==> src/rtl/sw_debouncer_pkg.sv <==
// rtl/sw_debouncer_pkg.sv - shared types and constants for the switch debouncer
//
// Purpose : bank FSM state encoding, default debounce length and the
//           released-switch reset value shared by sw_debounce_bank and
//           sw_debouncer.
// Ports   : none (package).

package sw_debouncer_pkg;

  // 20 ms of stable input at 24 MHz.
  localparam int DEBOUNCE_CNT_DEFAULT = 480000;

  // Switches are active-low, so "all released" is all ones.
  localparam logic [3:0] SW_RELEASED = 4'hF;

  typedef enum logic [0:0] {
    ST_STABLE   = 1'b0,
    ST_SETTLING = 1'b1
  } bank_state_e;

endpackage

==> src/rtl/sw_debounce_bank.sv <==
// rtl/sw_debounce_bank.sv - one 4-bit switch bank: synchronizer, settle FSM, counter
//
// Purpose : synchronizes a raw 4-bit active-low switch bank into clk and
//           accepts a new value only after it has been seen unchanged, as a
//           whole vector, for DEBOUNCE_CNT consecutive cycles.
// Ports   : clk     - system clock
//           reset_n - asynchronous active-low reset
//           sw_raw  - raw switch bank, asynchronous to clk
//           sw_db   - debounced switch bank (same polarity as sw_raw)
//           updated - high in the cycle whose closing edge loads a new sw_db

module sw_debounce_bank
  import sw_debouncer_pkg::*;
#(
  parameter int DEBOUNCE_CNT = DEBOUNCE_CNT_DEFAULT
) (
  input  logic       clk,
  input  logic       reset_n,
  input  logic [3:0] sw_raw,
  output logic [3:0] sw_db,
  output logic       updated
);

  localparam int CNT_W = (DEBOUNCE_CNT > 1) ? $clog2(DEBOUNCE_CNT) : 1;
  localparam logic [CNT_W-1:0] CNT_LAST = CNT_W'(DEBOUNCE_CNT - 1);

  logic [3:0]       sync_q1;
  logic [3:0]       sync_q2;
  bank_state_e      state_q;
  bank_state_e      state_d;
  logic [3:0]       cand_q;
  logic [3:0]       cand_d;
  logic [CNT_W-1:0] cnt_q;
  logic [CNT_W-1:0] cnt_d;
  logic [3:0]       db_q;
  logic [3:0]       db_d;

  // Two-flop synchronizer; nothing downstream looks at sw_raw directly.
  always_ff @(posedge clk or negedge reset_n) begin
    if (!reset_n) begin
      sync_q1 <= SW_RELEASED;
      sync_q2 <= SW_RELEASED;
    end else begin
      sync_q1 <= sw_raw;
      sync_q2 <= sync_q1;
    end
  end

  // The candidate is, by construction, always different from db_q while
  // SETTLING, so the three SETTLING branches below never overlap.
  always_comb begin
    state_d = state_q;
    cand_d  = cand_q;
    cnt_d   = cnt_q;
    db_d    = db_q;
    updated = 1'b0;
    case (state_q)
      ST_STABLE: begin
        if (sync_q2 != db_q) begin
          cand_d  = sync_q2;
          cnt_d   = '0;
          state_d = ST_SETTLING;
        end
      end
      ST_SETTLING: begin
        if (sync_q2 == db_q) begin
          // Bounced back to the accepted value: drop the candidate quietly.
          cnt_d   = '0;
          state_d = ST_STABLE;
        end else if (sync_q2 != cand_q) begin
          // Moved to yet another value: restart the settle window on it.
          cand_d = sync_q2;
          cnt_d  = '0;
        end else if (cnt_q == CNT_LAST) begin
          db_d    = cand_q;
          cnt_d   = '0;
          state_d = ST_STABLE;
          updated = 1'b1;
        end else begin
          cnt_d = cnt_q + CNT_W'(1);
        end
      end
      default: begin
        state_d = ST_STABLE;
        cnt_d   = '0;
      end
    endcase
  end

  always_ff @(posedge clk or negedge reset_n) begin
    if (!reset_n) begin
      state_q <= ST_STABLE;
      cand_q  <= SW_RELEASED;
      cnt_q   <= '0;
      db_q    <= SW_RELEASED;
    end else begin
      state_q <= state_d;
      cand_q  <= cand_d;
      cnt_q   <= cnt_d;
      db_q    <= db_d;
    end
  end

  assign sw_db = db_q;

endmodule

==> src/rtl/sw_debouncer.sv <==
// rtl/sw_debouncer.sv - debouncer for the onboard and breadboard DIP switch banks
//
// Purpose : debounces two independent 4-bit active-low switch banks and
//           flags, with a single registered strobe, any cycle in which
//           either bank's debounced value changed. Outputs drive the adder's
//           switch inputs directly, keeping the active-low polarity.
// Ports   : clk           - system clock
//           reset_n       - asynchronous active-low reset
//           onboard_sw    - raw onboard DIP switches (active-low, async)
//           bboard_sw     - raw breadboard DIP switches (active-low, async)
//           onboard_sw_db - debounced onboard switches (active-low)
//           bboard_sw_db  - debounced breadboard switches (active-low)
//           sw_changed    - one-cycle strobe, high while a freshly loaded
//                           debounced value is first visible on either bank

module sw_debouncer
  import sw_debouncer_pkg::*;
#(
  parameter int DEBOUNCE_CNT = DEBOUNCE_CNT_DEFAULT
) (
  input  logic       clk,
  input  logic       reset_n,
  input  logic [3:0] onboard_sw,
  input  logic [3:0] bboard_sw,
  output logic [3:0] onboard_sw_db,
  output logic [3:0] bboard_sw_db,
  output logic       sw_changed
);

  logic onboard_upd;
  logic bboard_upd;

  sw_debounce_bank #(
    .DEBOUNCE_CNT (DEBOUNCE_CNT)
  ) u_onboard (
    .clk     (clk),
    .reset_n (reset_n),
    .sw_raw  (onboard_sw),
    .sw_db   (onboard_sw_db),
    .updated (onboard_upd)
  );

  sw_debounce_bank #(
    .DEBOUNCE_CNT (DEBOUNCE_CNT)
  ) u_bboard (
    .clk     (clk),
    .reset_n (reset_n),
    .sw_raw  (bboard_sw),
    .sw_db   (bboard_sw_db),
    .updated (bboard_upd)
  );

  // Registered on the same edge that loads the debounced value, so the
  // strobe lines up with the first cycle the new value is visible, and
  // simultaneous bank updates merge into one pulse.
  always_ff @(posedge clk or negedge reset_n) begin
    if (!reset_n) begin
      sw_changed <= 1'b0;
    end else begin
      sw_changed <= onboard_upd | bboard_upd;
    end
  end

endmodule
==> config.mk <==
export PLATFORM = ihp-sg13g2
export DESIGN_NAME = sw_debouncer
export DESIGN_NICKNAME = d
export VERILOG_FILES = /design/src/rtl/sw_debouncer_pkg.sv /design/src/rtl/sw_debounce_bank.sv /design/src/rtl/sw_debouncer.sv
export SDC_FILE = /design/constraint.sdc
export NUM_CORES = 1
export LEC_CHECK = 0
export BUFFER_PORTS_ARGS = -buffer_cell sg13g2_buf_1
export CAP_MARGIN = 20
export CORE_MARGIN = 22
export CORE_UTILIZATION = 48
export CTS_CLUSTER_DIAMETER = 80
export DETAILED_ROUTE_END_ITERATION = 8
export PLACE_DENSITY_LB_ADDON = 0.3
export SETUP_SLACK_MARGIN = 0.05
export SLEW_MARGIN = 10
export SYNTH_ARGS = -nofsm -noshare
export SYNTH_HDL_FRONTEND = slang
export SYNTH_SLANG_ARGS = --single-unit
==> constraint.sdc <==
create_clock -name clk -period 1.8 [get_ports clk]
set_input_delay 0 -clock clk [delete_from_list [all_inputs] [get_ports clk]]
set_output_delay 0 -clock clk [all_outputs]
set_load 0.02 [all_outputs]
[Yosys cells after proc, flatten, opt, wreduce, memory -nomap -nowiden]
Index checks and enable logic that the tools add are counted.
Operators by class
  add/sub/neg operators: 2
  equal/unequal tests: 14
  mux-type cells: 36
  bitwise logic cells: 7
  reductions and logical operators: 4
Operators by type and width (number)
  2-to-1 mux 19 bit: 8
  one-hot mux 19 bit (2 select lines): 2
  adder 19 x 1 -> 19 bit, second input constant: 2
  equality test 19 bit, second input constant: 2
  2-to-1 mux 4 bit: 6
  2-to-1 mux 1 bit: 16
  != test 4 bit: 4
  one-hot mux 4 bit (2 select lines): 2
  equality test 4 bit: 2
  != test 2 bit, second input constant: 4
  AND reduction 4 bit: 2
  NOT 1 bit: 6
  AND reduction 3 bit: 2
  != test 2 x 1 -> 1 bit, second input constant: 2
  one-hot mux 1 bit (2 select lines): 2
  bitwise OR 1 bit: 1
Storage, ports and cells
  flip-flop bits (word level): 73
  logic and storage cells: 76

[Depth between registers and ports, before layout]
Gate-level depths: netlist of the first run.
  depth after elaboration: 6
  depth in mapped cells: 7
  depth with buffers taken out: 5

[Modules after synthesis]
Synthesis of the first run repeated with hierarchy kept, for this count alone.
Unflattened totals
  cell total of the unflattened synthesis: 380
  area, all modules: 6814.7 um2
By module, submodules not included
  sw_debounce_bank: times used 2, cells each 189, area each 3378.3 um2, seq. area each 1763.6 um2
  sw_debouncer: times used 1, cells each 2, area each 58.1 um2, seq. area each 49.0 um2

[Worst setup path before layout of the first run]
No wires, ideal clock.
  path kind: flip-flop to flip-flop
  start point: register u_onboard.cnt_q[0]
  end point: register u_onboard.cnt_q[18]
  setup time: 0.120 ns
  arrival: 1.151 ns
  required time: 1.680 ns
  path slack: 0.529 ns
  cell stages (with the launch flop): 6
  buffers on the path: 0
  cells stage by stage: dfrbpq_1 > nand4_1 > nor4_2 > and4_1 > nand4_1 > nand3_1
Between the ends
  cells in the longest elaborated chain, start to end: 5
Ends and longest elaborated chain
  from (decl): line sw_debounce_bank.sv:33  | logic [CNT_W-1:0] cnt_q;
  from (signal assigned): line sw_debounce_bank.sv:99  | cnt_q <= cnt_d;
  adder 19 x 1 -> 19 bit / equality test 19 bit (equally long branches): line sw_debounce_bank.sv:80, sw_debounce_bank.sv:74
  2-to-1 mux 19 bit (*): line sw_debounce_bank.sv:74  | end else if (cnt_q == CNT_LAST) begin
  2-to-1 mux 19 bit (*): line sw_debounce_bank.sv:70  | end else if (sync_q2 != cand_q) begin
  2-to-1 mux 19 bit (*): line sw_debounce_bank.sv:66  | if (sync_q2 == db_q) begin
  one-hot mux 19 bit (2 select lines) (*): line sw_debounce_bank.sv:57  | case (state_q)
Every way passes the cells marked *; elsewhere a longest branch is shown, timed or not.
A chain may end at the register's enable or synchronous reset.

[Final worst setup path of the first run]
  start point: register u_bboard.sync_q2[0]
  end point: register u_bboard.cnt_q[17]
Between the ends
  cells in the longest elaborated chain, start to end: 4
Ends and longest elaborated chain
  from (decl): line sw_debounce_bank.sv:28  | logic [3:0] sync_q2;
  from (signal assigned): line sw_debounce_bank.sv:45  | sync_q2 <= sync_q1;
  != test 4 bit: line sw_debounce_bank.sv:70
  2-to-1 mux 19 bit: line sw_debounce_bank.sv:70
  2-to-1 mux 19 bit: line sw_debounce_bank.sv:66
  one-hot mux 19 bit (2 select lines): line sw_debounce_bank.sv:57
  to (signal assigned): line sw_debounce_bank.sv:99
  to (decl): line sw_debounce_bank.sv:33
Several ways; a longest one is shown, not always the timed one.

==> results of run 1 <==
state kept, by name (all words and copies together) (netlist names):
signal / count
sw_changed: 1
u_bboard.cand_q: 4
u_bboard.cnt_q: 19
u_bboard.state_q: 1
u_bboard.sw_db: 4
u_bboard.sync_q1: 4
u_bboard.sync_q2: 4
u_onboard.cand_q: 4
u_onboard.cnt_q: 19
u_onboard.state_q: 1
u_onboard.sw_db: 4
u_onboard.sync_q1: 4
u_onboard.sync_q2: 4
repair_timing:
item,in CTS,in global routing
gates resized for setup,0,0
hold buffers,8,0
setup buffers,0,0
hold endpoints to repair,8,0
power breakdown:
part / switching, µW / total (µW) / internal (µW)
Sequential: 24.0 / 2240 / 2210
Clock: 429 / 1110 / 680
Combinational: 67.1 / 121 / 53.7
Total: 520 / 3470 / 2950
metrics by stage:
stage / utilization (%) / total power [µW]
after floorplan: - / 2320
after global placement: 50.4 / 2360
after detailed placement: 50.4 / 2370
after CTS: 54.4 / 3490
after global routing: 54.4 / 3570
final: 54.4 / 3470
placed cells by master (no fill, tap or decap), drive strengths merged:
cell and instances:
mux2 16, nand4 31, nand2b 9, or2 6
nor2 15, o21ai 18, dlygate4sd3 8, and3 2
dfrbpq 73, a21o 5, xnor2 11, buf 68
nor3 6, nor4 13, xor2 9, a21oi 17
and2 6, or3 7, and4 5, nand3b 5
nand2 35, a22oi 10, inv 48, nand3 28
nor2b 6, or4 1
logic make-up after synthesis:
logic type      after synthesis  synth area share [%]
compound gates               50                  7.26
xor+xnor                     20                  4.31
buf+inv                      55                  5.46
flops                        73                  53.1
mux                          16                  4.31
simple gates                175                  25.6
layout make-up:
type / instances / area, µm² / share of cell area, %
Clock buffer: 17 / 392 / 5.20
Clock inverter: 7 / 38.1 / 0.506
Inverter: 41 / 223 / 2.96
Multi-Input combinational cell: 261 / 2800 / 37.1
Sequential cell: 73 / 3580 / 47.5
Timing Repair Buffer: 59 / 504 / 6.70
routing by layer:
layer	global-route usage [%]	up-vias	share of wire, %
Metal5	0	-	0
Metal2	15.0	1325	57
Metal4	0	0	2.5
Metal1	-	1559	-
Metal3	7.89	63	41
worst max-delay path by stage:
stage,start,to,slack (ps),cells past startpoint
4_1_cts,u_bboard.sync_q2[0]$_DFF_PN1_,u_bboard.cnt_q[17]$_DFFE_PN0P_,250,7
6_report,u_bboard.sync_q2[0]$_DFF_PN1_,u_bboard.cnt_q[17]$_DFFE_PN0P_,270,7
5_1_grt,u_bboard.sync_q2[0]$_DFF_PN1_,u_bboard.cnt_q[17]$_DFFE_PN0P_,140,7
2_1_floorplan,u_onboard.cnt_q[0]$_DFFE_PN0P_,u_onboard.cnt_q[18]$_DFFE_PN0P_,530,5
3_3_place_gp,u_bboard.sync_q2[0]$_DFF_PN1_,u_bboard.cnt_q[17]$_DFFE_PN0P_,370,7
3_5_place_dp,u_bboard.sync_q2[0]$_DFF_PN1_,u_bboard.cnt_q[17]$_DFFE_PN0P_,320,7
worst max-delay path, cell delays in order (launching register included):
cell and delay (ps):
dfrbpq_1 220, xnor2_1 110, nand3_1 150, nor3_1 400, buf_1 190, buf_1 150
nand3_1 100, a21oi_1 80
==> results.rst, run 1 <==
.. list-table::
   :header-rows: 1

   * - Metric
     - Value
   * - Wirelength, routed
     - 10400 µm
   * - Maximum capacitance violations
     - 0
   * - Share of the clock period used by the worst path after layout
     - between 80% and 90%
   * - Sum of Metal4 wire segment lengths after detailed routing
     - 260 µm
   * - Post-detailed-route wirelength per cell
     - between 20 and 25 µm
   * - Floorplan die width
     - 163 µm
   * - Total iterations of the first detailed-routing run
     - 4
   * - Number of cells produced by synthesis
     - slightly below 400
   * - Ratio of cells with drive above 1 in the final layout
     - under 10%
   * - Layout Nets
     - 463
   * - Worst hold-check path type
     - in -> async
   * - Worst Path Max Fanout
     - 6
   * - Number of port buffers
     - 18
   * - Fmax
     - 0.653 GHz
   * - Data required time at the worst endpoint
     - 2010 ps
   * - Routability-driven placement congestion ratio
     - between 0.4 and 0.5
   * - Post-detailed-route via-to-cell ratio
     - 6.43
   * - Commonest cells in the synthesized netlist
     - dfrbpq_1 (73), inv_1 (41), nand2_1 (35)
   * - Post-Route Setup TNS
     - 0 ps
   * - Hold Slack
     - 9.70 ps
   * - Endpoint class of the critical path
     - flop
   * - Filler cells
     - 747
   * - Metal2 WL
     - 5910 µm
   * - Max-fanout violation count
     - 1
   * - Clock skew after layout
     - 6.42 ps
   * - R2R Path Start
     - u_bboard.sync_q2[0]$_DFF_PN1_
   * - Post-synth top area share
     - between 50% and 60%
   * - Power per cell area
     - 461 nW/µm²
   * - Cell Area, Synth
     - 6740 µm²
   * - Vertical die dimension
     - 163 µm
   * - Category of the most critical setup path
     - reg -> reg
   * - Clock H-tree levels
     - 4
   * - Number of global-route vias before repair
     - 2747
   * - Distinct cells, synth
     - 33
   * - Filler-free cell count of the finished design
     - 458
   * - Most frequent cell after synthesis
     - dfrbpq_1
   * - Result of the run
     - finished with violations
   * - Wire length of the first global-routing pass
     - 16700 µm
   * - Warning count from the yosys run
     - 1
   * - DR DRC count
     - 0
   * - Grt ovf
     - 0
   * - Top-level I/O count
     - 19
   * - Worst R2R Setup Slack
     - 270 ps
   * - Remaining number of nets flagged by the antenna check after routing
     - 0
   * - Arr. time, crit path
     - 1740 ps
   * - Total count of max-transition violations in the final report
     - 0
   * - Placed cell count
     - 426
   * - Area of the die
     - 26400 µm²
   * - Diodes inserted
     - 0
   * - Clock buffer count from CTS
     - 17
   * - Floorplan row count
     - 31
   * - Pin count of the biggest net entering global routing
     - 17
   * - Iter 0 DRT Violations
     - 181
   * - Cell taking the most area after synthesis
     - dfrbpq_1
   * - Cell depth of the worst flop-to-flop path
     - 7
   * - Number of antenna violations at the first check in global routing
     - 0
   * - Overall via count from detail_route
     - 2947
   * - Starting utilization of the core area
     - between 40% and 50%
   * - TritonCTS clock tree
     - built
   * - Sequential cell area fraction in the yosys report
     - 53.1%
   * - RSZ-0062 raised after global routing
     - false
   * - Tap cells
     - 0
   * - Violated checks
     - max-fanout violations
   * - Startpoint class of the critical path
     - flop
   * - Final setup fails
     - 0
   * - Layout Cell Area excl Fill
     - 7530 µm²
   * - Syn_nets
     - 399
   * - Post-synthesis to final-layout area growth
     - 11.7%
   * - Flip-flop and latch count after synthesis
     - 73
   * - Average instance area after synthesis
     - approximately 17 µm²
   * - Minimum period implied by the final worst setup slack
     - 1530 ps
   * - Dpl hpwl
     - 7470 µm
   * - Clock latency on the worst-skew pair
     - roughly 330 ps
   * - Critical register-to-register path endpoint
     - u_bboard.cnt_q[17]$_DFFE_PN0P_
   * - Top post-synthesis cells by area
     - dfrbpq_1 (53%), nand4_1 (5.0%), mux2_1 (4.3%)
   * - Final-report hold violation count
     - 0
   * - Static leakage
     - approximately 0.43 µW
   * - Total routing usage reported by global routing
     - 5.50%
   * - Dpl cell area
     - 6970 µm²
   * - CTS clock-pin slew for the worst setup and hold paths
     - around 30 ps
   * - Peak supply drop
     - between 6000 and 7000 µV
   * - Final Worst Setup Slack
     - 269 ps
   * - Metal3 Routed Length
     - 4270 µm
   * - Clock tree root buffer cell
     - buf_4
   * - Post-synth top flop
     - dfrbpq_1
   * - Placement Setup Slack
     - 318 ps
   * - Sinks on the clock net
     - 73
   * - Actual transition at the worst max-transition pin
     - 450 ps
   * - Area of the placeable core
     - roughly 14000 µm²
   * - Relative slew margins
     - 82.0%
   * - Maximum number of buffers from clock root to sink
     - 2
(Power assumes the default switching activity.)
==> run 2: changes to the inputs <==
--- a/config.mk
+++ b/config.mk
@@ -5,8 +5,10 @@
 export SDC_FILE = /design/constraint.sdc
 export NUM_CORES = 1
 export LEC_CHECK = 0
-export BUFFER_PORTS_ARGS = -buffer_cell sg13g2_buf_1
+export BUFFER_PORTS_ARGS = -buffer_cell sg13g2_buf_2
 export CAP_MARGIN = 20
+export CELL_PAD_IN_SITES_DETAIL_PLACEMENT = 0
+export CELL_PAD_IN_SITES_GLOBAL_PLACEMENT = 1
 export CORE_MARGIN = 22
 export CORE_UTILIZATION = 48
 export CTS_CLUSTER_DIAMETER = 80
==> constraint.sdc (replaced) <==
create_clock -name clk -period 1.6 [get_ports clk]
set_input_delay 0 -clock clk [delete_from_list [all_inputs] [get_ports clk]]
set_output_delay 0 -clock clk [all_outputs]
set_load 0.02 [all_outputs]
==> run 2 against run 1 <==
Effect of this change: die area unchanged; largest power group unchanged; count of clock-buffer cells in the layout unchanged; register-to-register slack got worse by 70 ps; sequential cell count unchanged; the flow still finishes with violations (max-fanout violations); total power increased by 13%; global-route usage increased by 0.27 points.
==> results.rst, run 2 (same netlist as run 1, synthesis figures left out) <==
.. list-table::
   :header-rows: 1

   * - Metric
     - Value
   * - Relative slew margins
     - 88.4% (was 82.0%)
   * - Grt ovf
     - 0 (unchanged)
   * - Minimum period implied by the final worst setup slack
     - 1400 ps (was 1530 ps)
   * - Diodes inserted
     - 0 (unchanged)
   * - Power per cell area
     - 515 nW/µm² (was 461 nW/µm²)
   * - Peak supply drop
     - 5110 µV (was 6040 µV)
   * - Pin count of the biggest net entering global routing
     - 17 (unchanged)
   * - Post-detailed-route wirelength per cell
     - 22.7 µm (was 22.8 µm)
   * - Number of global-route vias before repair
     - 2898 (was 2747)
   * - Violated checks
     - max-fanout violations (unchanged)
   * - Maximum number of buffers from clock root to sink
     - 2 (unchanged)
   * - Floorplan die width
     - 163 µm (unchanged)
   * - Max-fanout violation count
     - 1 (unchanged)
   * - Result of the run
     - finished with violations (unchanged)
   * - Ratio of cells with drive above 1 in the final layout
     - 10.4% (was 6.33%)
   * - Total routing usage reported by global routing
     - 5.77% (was 5.50%)
   * - Cell chain of the critical path
     - xnor2_1, nand3_1, nor3_1, buf_2, buf_1, nand4_1, a22oi_1 (was xnor2_1, nand3_1, nor3_1, buf_1, buf_1, nand3_1, a21oi_1)
   * - Fmax
     - 0.714 GHz (was 0.653 GHz)
   * - Number of port buffers
     - 18 (unchanged)
   * - CP top delay family
     - simple AND/OR/NAND/NOR gates (unchanged)
   * - Clock latency on the worst-skew pair
     - 330 ps (about the same)
   * - Worst hold-check path type
     - in -> reg (was in -> async)
   * - Post-synthesis to final-layout area growth
     - 13.0% (was 11.7%)
   * - Most common cell after layout, fill and taps aside
     - dfrbpq_1 (unchanged)
   * - Sinks on the clock net
     - 73 (unchanged)
   * - CP max stage delay
     - 220 ps (was 400 ps)
   * - Most frequent cells in the layout
     - dfrbpq_1 (73), inv_1 (48), nand2_1 (35), buf_1 (33), nand4_1 (31) (was dfrbpq_1 (73), buf_1 (49), inv_1 (48), nand2_1 (35), nand4_1 (31))
   * - Static leakage
     - 0.423 µW (was 0.433 µW)
   * - Share of the clock period used by the worst path after layout
     - 87.6% (was 85.0%)
   * - Wire length of the first global-routing pass
     - 17500 µm (was 16700 µm)
   * - Data required time at the worst endpoint
     - 1800 ps (was 2010 ps)
   * - Hold Slack
     - 132 ps (was 9.70 ps)
   * - Final setup fails
     - 0 (unchanged)
   * - Final-report hold violation count
     - 0 (unchanged)
   * - Startpoint class of the critical path
     - flop (unchanged)
   * - CTS clock-pin slew for the worst setup and hold paths
     - 30 ps (about the same)
   * - Iter 0 DRT Violations
     - 162 (was 181)
   * - Top-level I/O count
     - 19 (unchanged)
   * - Clock H-tree levels
     - 4 (unchanged)
   * - Clock buffer count from CTS
     - 17 (unchanged)
   * - TritonCTS clock tree
     - built (unchanged)
   * - Routability-driven placement congestion ratio
     - 0.473 (was 0.484)
   * - Registers with the most flip-flops
     - u_bboard.cnt_q (19), u_onboard.cnt_q (19) (unchanged)
   * - Clock tree root buffer cell
     - buf_4 (unchanged)
   * - DR DRC count
     - 0 (unchanged)
   * - Layout Nets
     - 467 (was 463)
   * - Arr. time, crit path
     - 1600 ps (was 1740 ps)
   * - Total iterations of the first detailed-routing run
     - 4 (unchanged)
   * - Total count of max-transition violations in the final report
     - 0 (unchanged)
   * - Post-detailed-route via-to-cell ratio
     - 6.31 (was 6.43)
   * - Area of the placeable core
     - 13800 µm² (unchanged)
   * - Starting utilization of the core area
     - 48.7% (unchanged)
   * - Dpl hpwl
     - 7690 µm (was 7470 µm)
   * - Post-Route Setup TNS
     - 0 ps (unchanged)
   * - Vertical die dimension
     - 163 µm (unchanged)
   * - Cell at the slowest stage of the critical path
     - dfrbpq_1 (was nor3_1)
   * - Floorplan row count
     - 31 (unchanged)
   * - Tap cells
     - 0 (unchanged)
   * - End-of-flow core utilization
     - 55.0% (was 54.4%)
   * - Worst path buffer plus inverter count
     - 2 (unchanged)
   * - Actual transition at the worst max-transition pin
     - 291 ps (was 450 ps)
   * - Category of the most critical setup path
     - reg -> reg (unchanged)
   * - Endpoint class of the critical path
     - flop (unchanged)
   * - RSZ-0062 raised after global routing
     - false (unchanged)
   * - Worst R2R Setup Slack
     - 200 ps (was 270 ps)
   * - Wirelength, routed
     - 10500 µm (was 10400 µm)
   * - Overall via count from detail_route
     - 2917 (was 2947)
   * - Worst Path Max Fanout
     - 8 (was 6)
   * - Maximum capacitance violations
     - 0 (unchanged)
   * - Number of antenna violations at the first check in global routing
     - 0 (unchanged)
   * - Remaining number of nets flagged by the antenna check after routing
     - 0 (unchanged)
   * - Area of the die
     - 26400 µm² (unchanged)
   * - Clock skew after layout
     - 3.97 ps (was 6.42 ps)
-- run 2: changes by cell type in the layout (fill, tap and decap cells not counted), sizes merged --
cell	before	now
buf	68	71
dlygate4sd3	8	9
-- run 2: power breakdown --
part	total, µW	switching [µW]	internal [µW]
logic	139	74.6	64.5
registers	2520	26.0	2490
clock network	1270	503	766
total	3930	604	3320
-- run 2: path summary, 6_finish.rpt --
kind / from / end / cells past startpoint
max reg2reg: u_onboard.sync_q2[2]$_DFF_PN1_ / u_onboard.cnt_q[17]$_DFFE_PN0P_ / 7
max: u_onboard.sync_q2[2]$_DFF_PN1_ / u_onboard.cnt_q[17]$_DFFE_PN0P_ / 7
min reg2reg: u_onboard.sync_q1[0]$_DFF_PN1_ / u_onboard.sync_q2[0]$_DFF_PN1_ / 0
min: bboard_sw[0] / u_bboard.sync_q1[0]$_DFF_PN1_ / 3
min in group asynchronous: reset_n / u_bboard.cnt_q[6]$_DFFE_PN0P_ / 2
max in group asynchronous: reset_n / u_onboard.state_q$_DFF_PN0_ / 4
-- run 2: per-layer routing --
metal	wire length (µm)	GRT usage, %
Metal2	5960	15.3
Metal3	4350	8.60
Metal4	196	0
Metal5	0	0
-- run 2: what timing repair did --
action                                  4_1_cts  5_1_grt
hold endpoints to repair                     11        0
endpoints found under the setup margin        0        5
hold buffers                                  9        0
setup buffers                                 0        1
gates resized for setup                       0        1
-- run 2: through the flow --
step / area, µm² / cells / setup WS (ps) / power (µW)
after floorplan: 6740 / 389 / 329 / 2610
after global placement: 7030 / 428 / 194 / 2660
after detailed placement: 7030 / 428 / 170 / 2670
after CTS: 7610 / 461 / 156 / 3950
after global routing: 7620 / 462 / 67.2 / 4050
final: 7620 / 462 / 199 / 3930
-- run 2: final cells by class --
| cell class | instances | area, µm² |
|---|---|---|
| timing repair buffer | 63 | 591 |
| sequential | 73 | 3580 |
| fill | 774 | 6220 |
| multi-input combinational | 261 | 2800 |
| clock inverter | 7 | 38.1 |
| clock buffer | 17 | 392 |
| inverter | 41 | 223 |
-- run 2: tightest hold or removal path, stage by stage --
cell and delay (ps):
dlygate4sd3_1 340, buf_2 70, inv_1 20
==> run 3: changes to the inputs <==
==> constraint.sdc (replaced) <==
create_clock -name clk -period 1.49 [get_ports clk]
set_input_delay 0 -clock clk [delete_from_list [all_inputs] [get_ports clk]]
set_output_delay 0 -clock clk [all_outputs]
set_load 0.02 [all_outputs]
==> run 3 against run 2 <==
Effect of this change: the flow still finishes with violations (max-fanout violations); total power up 7.6%; non-clock buffer count up 10; utilization up 0.52 points; routed wire length up 2.3%; worst setup slack worse by 45 ps; combinational power up 18%; fmax up 4.9%; sequential power up 7%; critical path depth unchanged; count of clock-buffer cells in the layout unchanged; clock skew up 1.6 ps.
==> results.rst, run 3 (same netlist as run 1, synthesis figures left out) <==
.. list-table::
   :header-rows: 1

   * - Metric
     - Value
   * - Diodes inserted
     - 0 (unchanged)
   * - Post-detailed-route via-to-cell ratio
     - 6.27 (was 6.31)
   * - DR DRC count
     - 0 (unchanged)
   * - Result of the run
     - finished with violations (unchanged)
   * - Total count of max-transition violations in the final report
     - 0 (unchanged)
   * - Dpl hpwl
     - 7820 µm (was 7690 µm)
   * - Total routing usage reported by global routing
     - 5.71% (was 5.77%)
   * - Placement Setup Slack
     - 125 ps (was 170 ps)
   * - Number of global-route vias before repair
     - 2873 (was 2898)
   * - Minimum period implied by the final worst setup slack
     - 1340 ps (was 1400 ps)
   * - Relative slew margins
     - 89.3% (was 88.4%)
   * - Arr. time, crit path
     - 1550 ps (was 1600 ps)
   * - Actual transition at the worst max-transition pin
     - 268 ps (was 291 ps)
   * - Total iterations of the first detailed-routing run
     - 4 (unchanged)
   * - Tap cells
     - 0 (unchanged)
   * - Startpoint class of the critical path
     - flop (unchanged)
   * - Switching Power
     - 651 µW (was 604 µW)
   * - Endpoint class of the critical path
     - flop (unchanged)
   * - Part of the total power dissipated in sequential elements
     - 63.8% (was 64.1%)
   * - Static leakage
     - 0.419 µW (was 0.423 µW)
   * - Violated checks
     - max-fanout violations (unchanged)
   * - Post-synthesis to final-layout area growth
     - 14.1% (was 13.0%)
   * - Cell Int Power
     - 3570 µW (was 3320 µW)
   * - Floorplan die width
     - 163 µm (unchanged)
   * - Starting utilization of the core area
     - 48.7% (unchanged)
   * - Placed cell count
     - 438 (was 428)
   * - Power per cell area
     - 549 nW/µm² (was 515 nW/µm²)
   * - Max-fanout violation count
     - 1 (unchanged)
   * - Remaining number of nets flagged by the antenna check after routing
     - 0 (unchanged)
   * - Top-level I/O count
     - 19 (unchanged)
   * - Routability-driven placement congestion ratio
     - 0.472 (was 0.473)
   * - Final-report hold violation count
     - 0 (unchanged)
   * - Post-detailed-route wirelength per cell
     - 22.8 µm (was 22.7 µm)
   * - CP max stage delay
     - 200 ps (was 220 ps)
   * - Worst hold-check path type
     - in -> reg (unchanged)
   * - Sinks on the clock net
     - 73 (unchanged)
   * - Registers with the most flip-flops
     - u_bboard.cnt_q (19), u_onboard.cnt_q (19) (unchanged)
   * - Maximum capacitance violations
     - 0 (unchanged)
   * - Wire length of the first global-routing pass
     - 17400 µm (was 17500 µm)
   * - Number of antenna violations at the first check in global routing
     - 0 (unchanged)
   * - Area of the die
     - 26400 µm² (unchanged)
   * - Layout Nets
     - 477 (was 467)
   * - Peak supply drop
     - 7670 µV (was 5110 µV)
   * - Cell chain of the critical path
     - xor2_1, nor4_2, buf_1, nor2b_2, buf_2, a21o_1, a21o_1 (was xnor2_1, nand3_1, nor3_1, buf_2, buf_1, nand4_1, a22oi_1)
   * - Iter 0 DRT Violations
     - 151 (was 162)
   * - Filler-free cell count of the finished design
     - 472 (was 462)
   * - Area of the placeable core
     - 13800 µm² (unchanged)
   * - Data required time at the worst endpoint
     - 1700 ps (was 1800 ps)
   * - Worst Path Max Fanout
     - 8 (unchanged)
   * - Clock H-tree levels
     - 4 (unchanged)
   * - Floorplan row count
     - 31 (unchanged)
   * - Ratio of cells with drive above 1 in the final layout
     - 11.2% (was 10.4%)
   * - Post-Route Setup TNS
     - 0 ps (unchanged)
   * - Filler cells
     - 772 (was 774)
   * - Cell mode on critical path
     - a21o_1
   * - Clock latency on the worst-skew pair
     - 330 ps (about the same)
   * - Clock tree root buffer cell
     - buf_4 (unchanged)
   * - Wirelength, routed
     - 10800 µm (was 10500 µm)
   * - Most frequent cells in the layout
     - dfrbpq_1 (73), inv_1 (48), buf_1 (38), nand2_1 (35), nand4_1 (31) (was dfrbpq_1 (73), inv_1 (48), nand2_1 (35), buf_1 (33), nand4_1 (31))
   * - Worst path buffer plus inverter count
     - 2 (unchanged)
   * - Most common cell after layout, fill and taps aside
     - dfrbpq_1 (unchanged)
   * - Number of port buffers
     - 18 (unchanged)
   * - CTS clock-pin slew for the worst setup and hold paths
     - 30 ps (about the same)
   * - Grt ovf
     - 0 (unchanged)
   * - Worst R2R Setup Slack
     - 150 ps (was 200 ps)
   * - Clock skew after layout
     - 5.56 ps (was 3.97 ps)
   * - CP top delay family
     - simple AND/OR/NAND/NOR gates (unchanged)
   * - Final Worst Setup Slack
     - 154 ps (was 199 ps)
   * - Fmax
     - 0.749 GHz (was 0.714 GHz)
   * - Clk pwr share
     - 32.3% (about the same)
   * - Share of the clock period used by the worst path after layout
     - 89.6% (was 87.6%)
   * - Clock buffer count from CTS
     - 17 (unchanged)
   * - Category of the most critical setup path
     - reg -> reg (unchanged)
   * - Sw Ratio
     - 15.4% (about the same)
   * - Overall via count from detail_route
     - 2959 (was 2917)
   * - Final setup fails
     - 0 (unchanged)
   * - Pin count of the biggest net entering global routing
     - 17 (unchanged)
   * - Vertical die dimension
     - 163 µm (unchanged)
   * - Cell at the slowest stage of the critical path
     - dfrbpq_1 (unchanged)
   * - Share of power burned in combinational logic
     - 3.9% (was 3.5%)
   * - RSZ-0062 raised after global routing
     - false (unchanged)
   * - Tot Pwr
     - 4220 µW (was 3930 µW)
   * - TritonCTS clock tree
     - built (unchanged)
   * - Maximum number of buffers from clock root to sink
     - 2 (unchanged)
==> run 3: final cells by class <==
class	count	area (µm²)	share of cell area, %
flip-flops and latches	73	3580	46.5
inverters	41	223	2.90
repair buffers	73	664	8.64
clock inverters	7	38.1	0.496
multi-input cells	261	2800	36.4
clock buffers	17	392	5.10
==> run 3: timing repair <==
action                                 CTS  global route
endpoints found under the hold margin    9             0
setup buffers                            0             1
gates resized for setup                  0             2
setup endpoints to repair                0            10
hold buffers                             9             0
==> run 3: worst paths after layout <==
path / cells past startpoint / endpoint / startpoint
worst max register to register: 7 / u_bboard.cnt_q[3]$_DFFE_PN0P_ / u_bboard.sw_db[2]$_DFFE_PN1P_
max in group asynchronous: 4 / u_onboard.cnt_q[9]$_DFFE_PN0P_ / reset_n
worst min register to register: 0 / u_onboard.sync_q2[3]$_DFF_PN1_ / u_onboard.sync_q1[3]$_DFF_PN1_
worst min-delay path: 3 / u_bboard.sync_q1[3]$_DFF_PN1_ / bboard_sw[3]
min in group asynchronous: 2 / u_bboard.cnt_q[7]$_DFFE_PN0P_ / reset_n
worst max-delay path: 7 / u_bboard.cnt_q[3]$_DFFE_PN0P_ / u_bboard.sw_db[2]$_DFFE_PN1P_
==> run 3: per-stage QoR <==
| stage | utilization [%] | area, µm² | hold slack, ps |
|---|---|---|---|
| finish | 55.6 | 7690 | 134 |
| global route | 55.6 | 7690 | 104 |
| CTS | 55.4 | 7670 | 118 |
| detailed placement | 51.3 | 7090 | 109 |
| global placement | 51.3 | 7090 | 109 |
| floorplan | - | 6740 | 50.8 |
==> run 3: metal layers <==
layer	wire (µm)	track usage, %
Metal2	6050	15.4
Metal4	391	0
Metal5	0	0
Metal3	4310	8.30
==> run 3: power by group through the flow <==
stage	combinational (µW)	sequential (µW)	clock, µW
after floorplan	81.3	2720	0
after global placement	147	2720	0
after detailed placement	149	2720	0
after CTS	165	2700	1410
after global routing	181	2700	1470
final	164	2700	1360
==> run 3: worst reg2reg max path, stage delays in order (launching register included) <==
cell and delay [ps]:
dfrbpq_1 200, xor2_1 120, nor4_2 160, buf_1 200, nor2b_2 200, buf_2 150, a21o_1 90, a21o_1 100
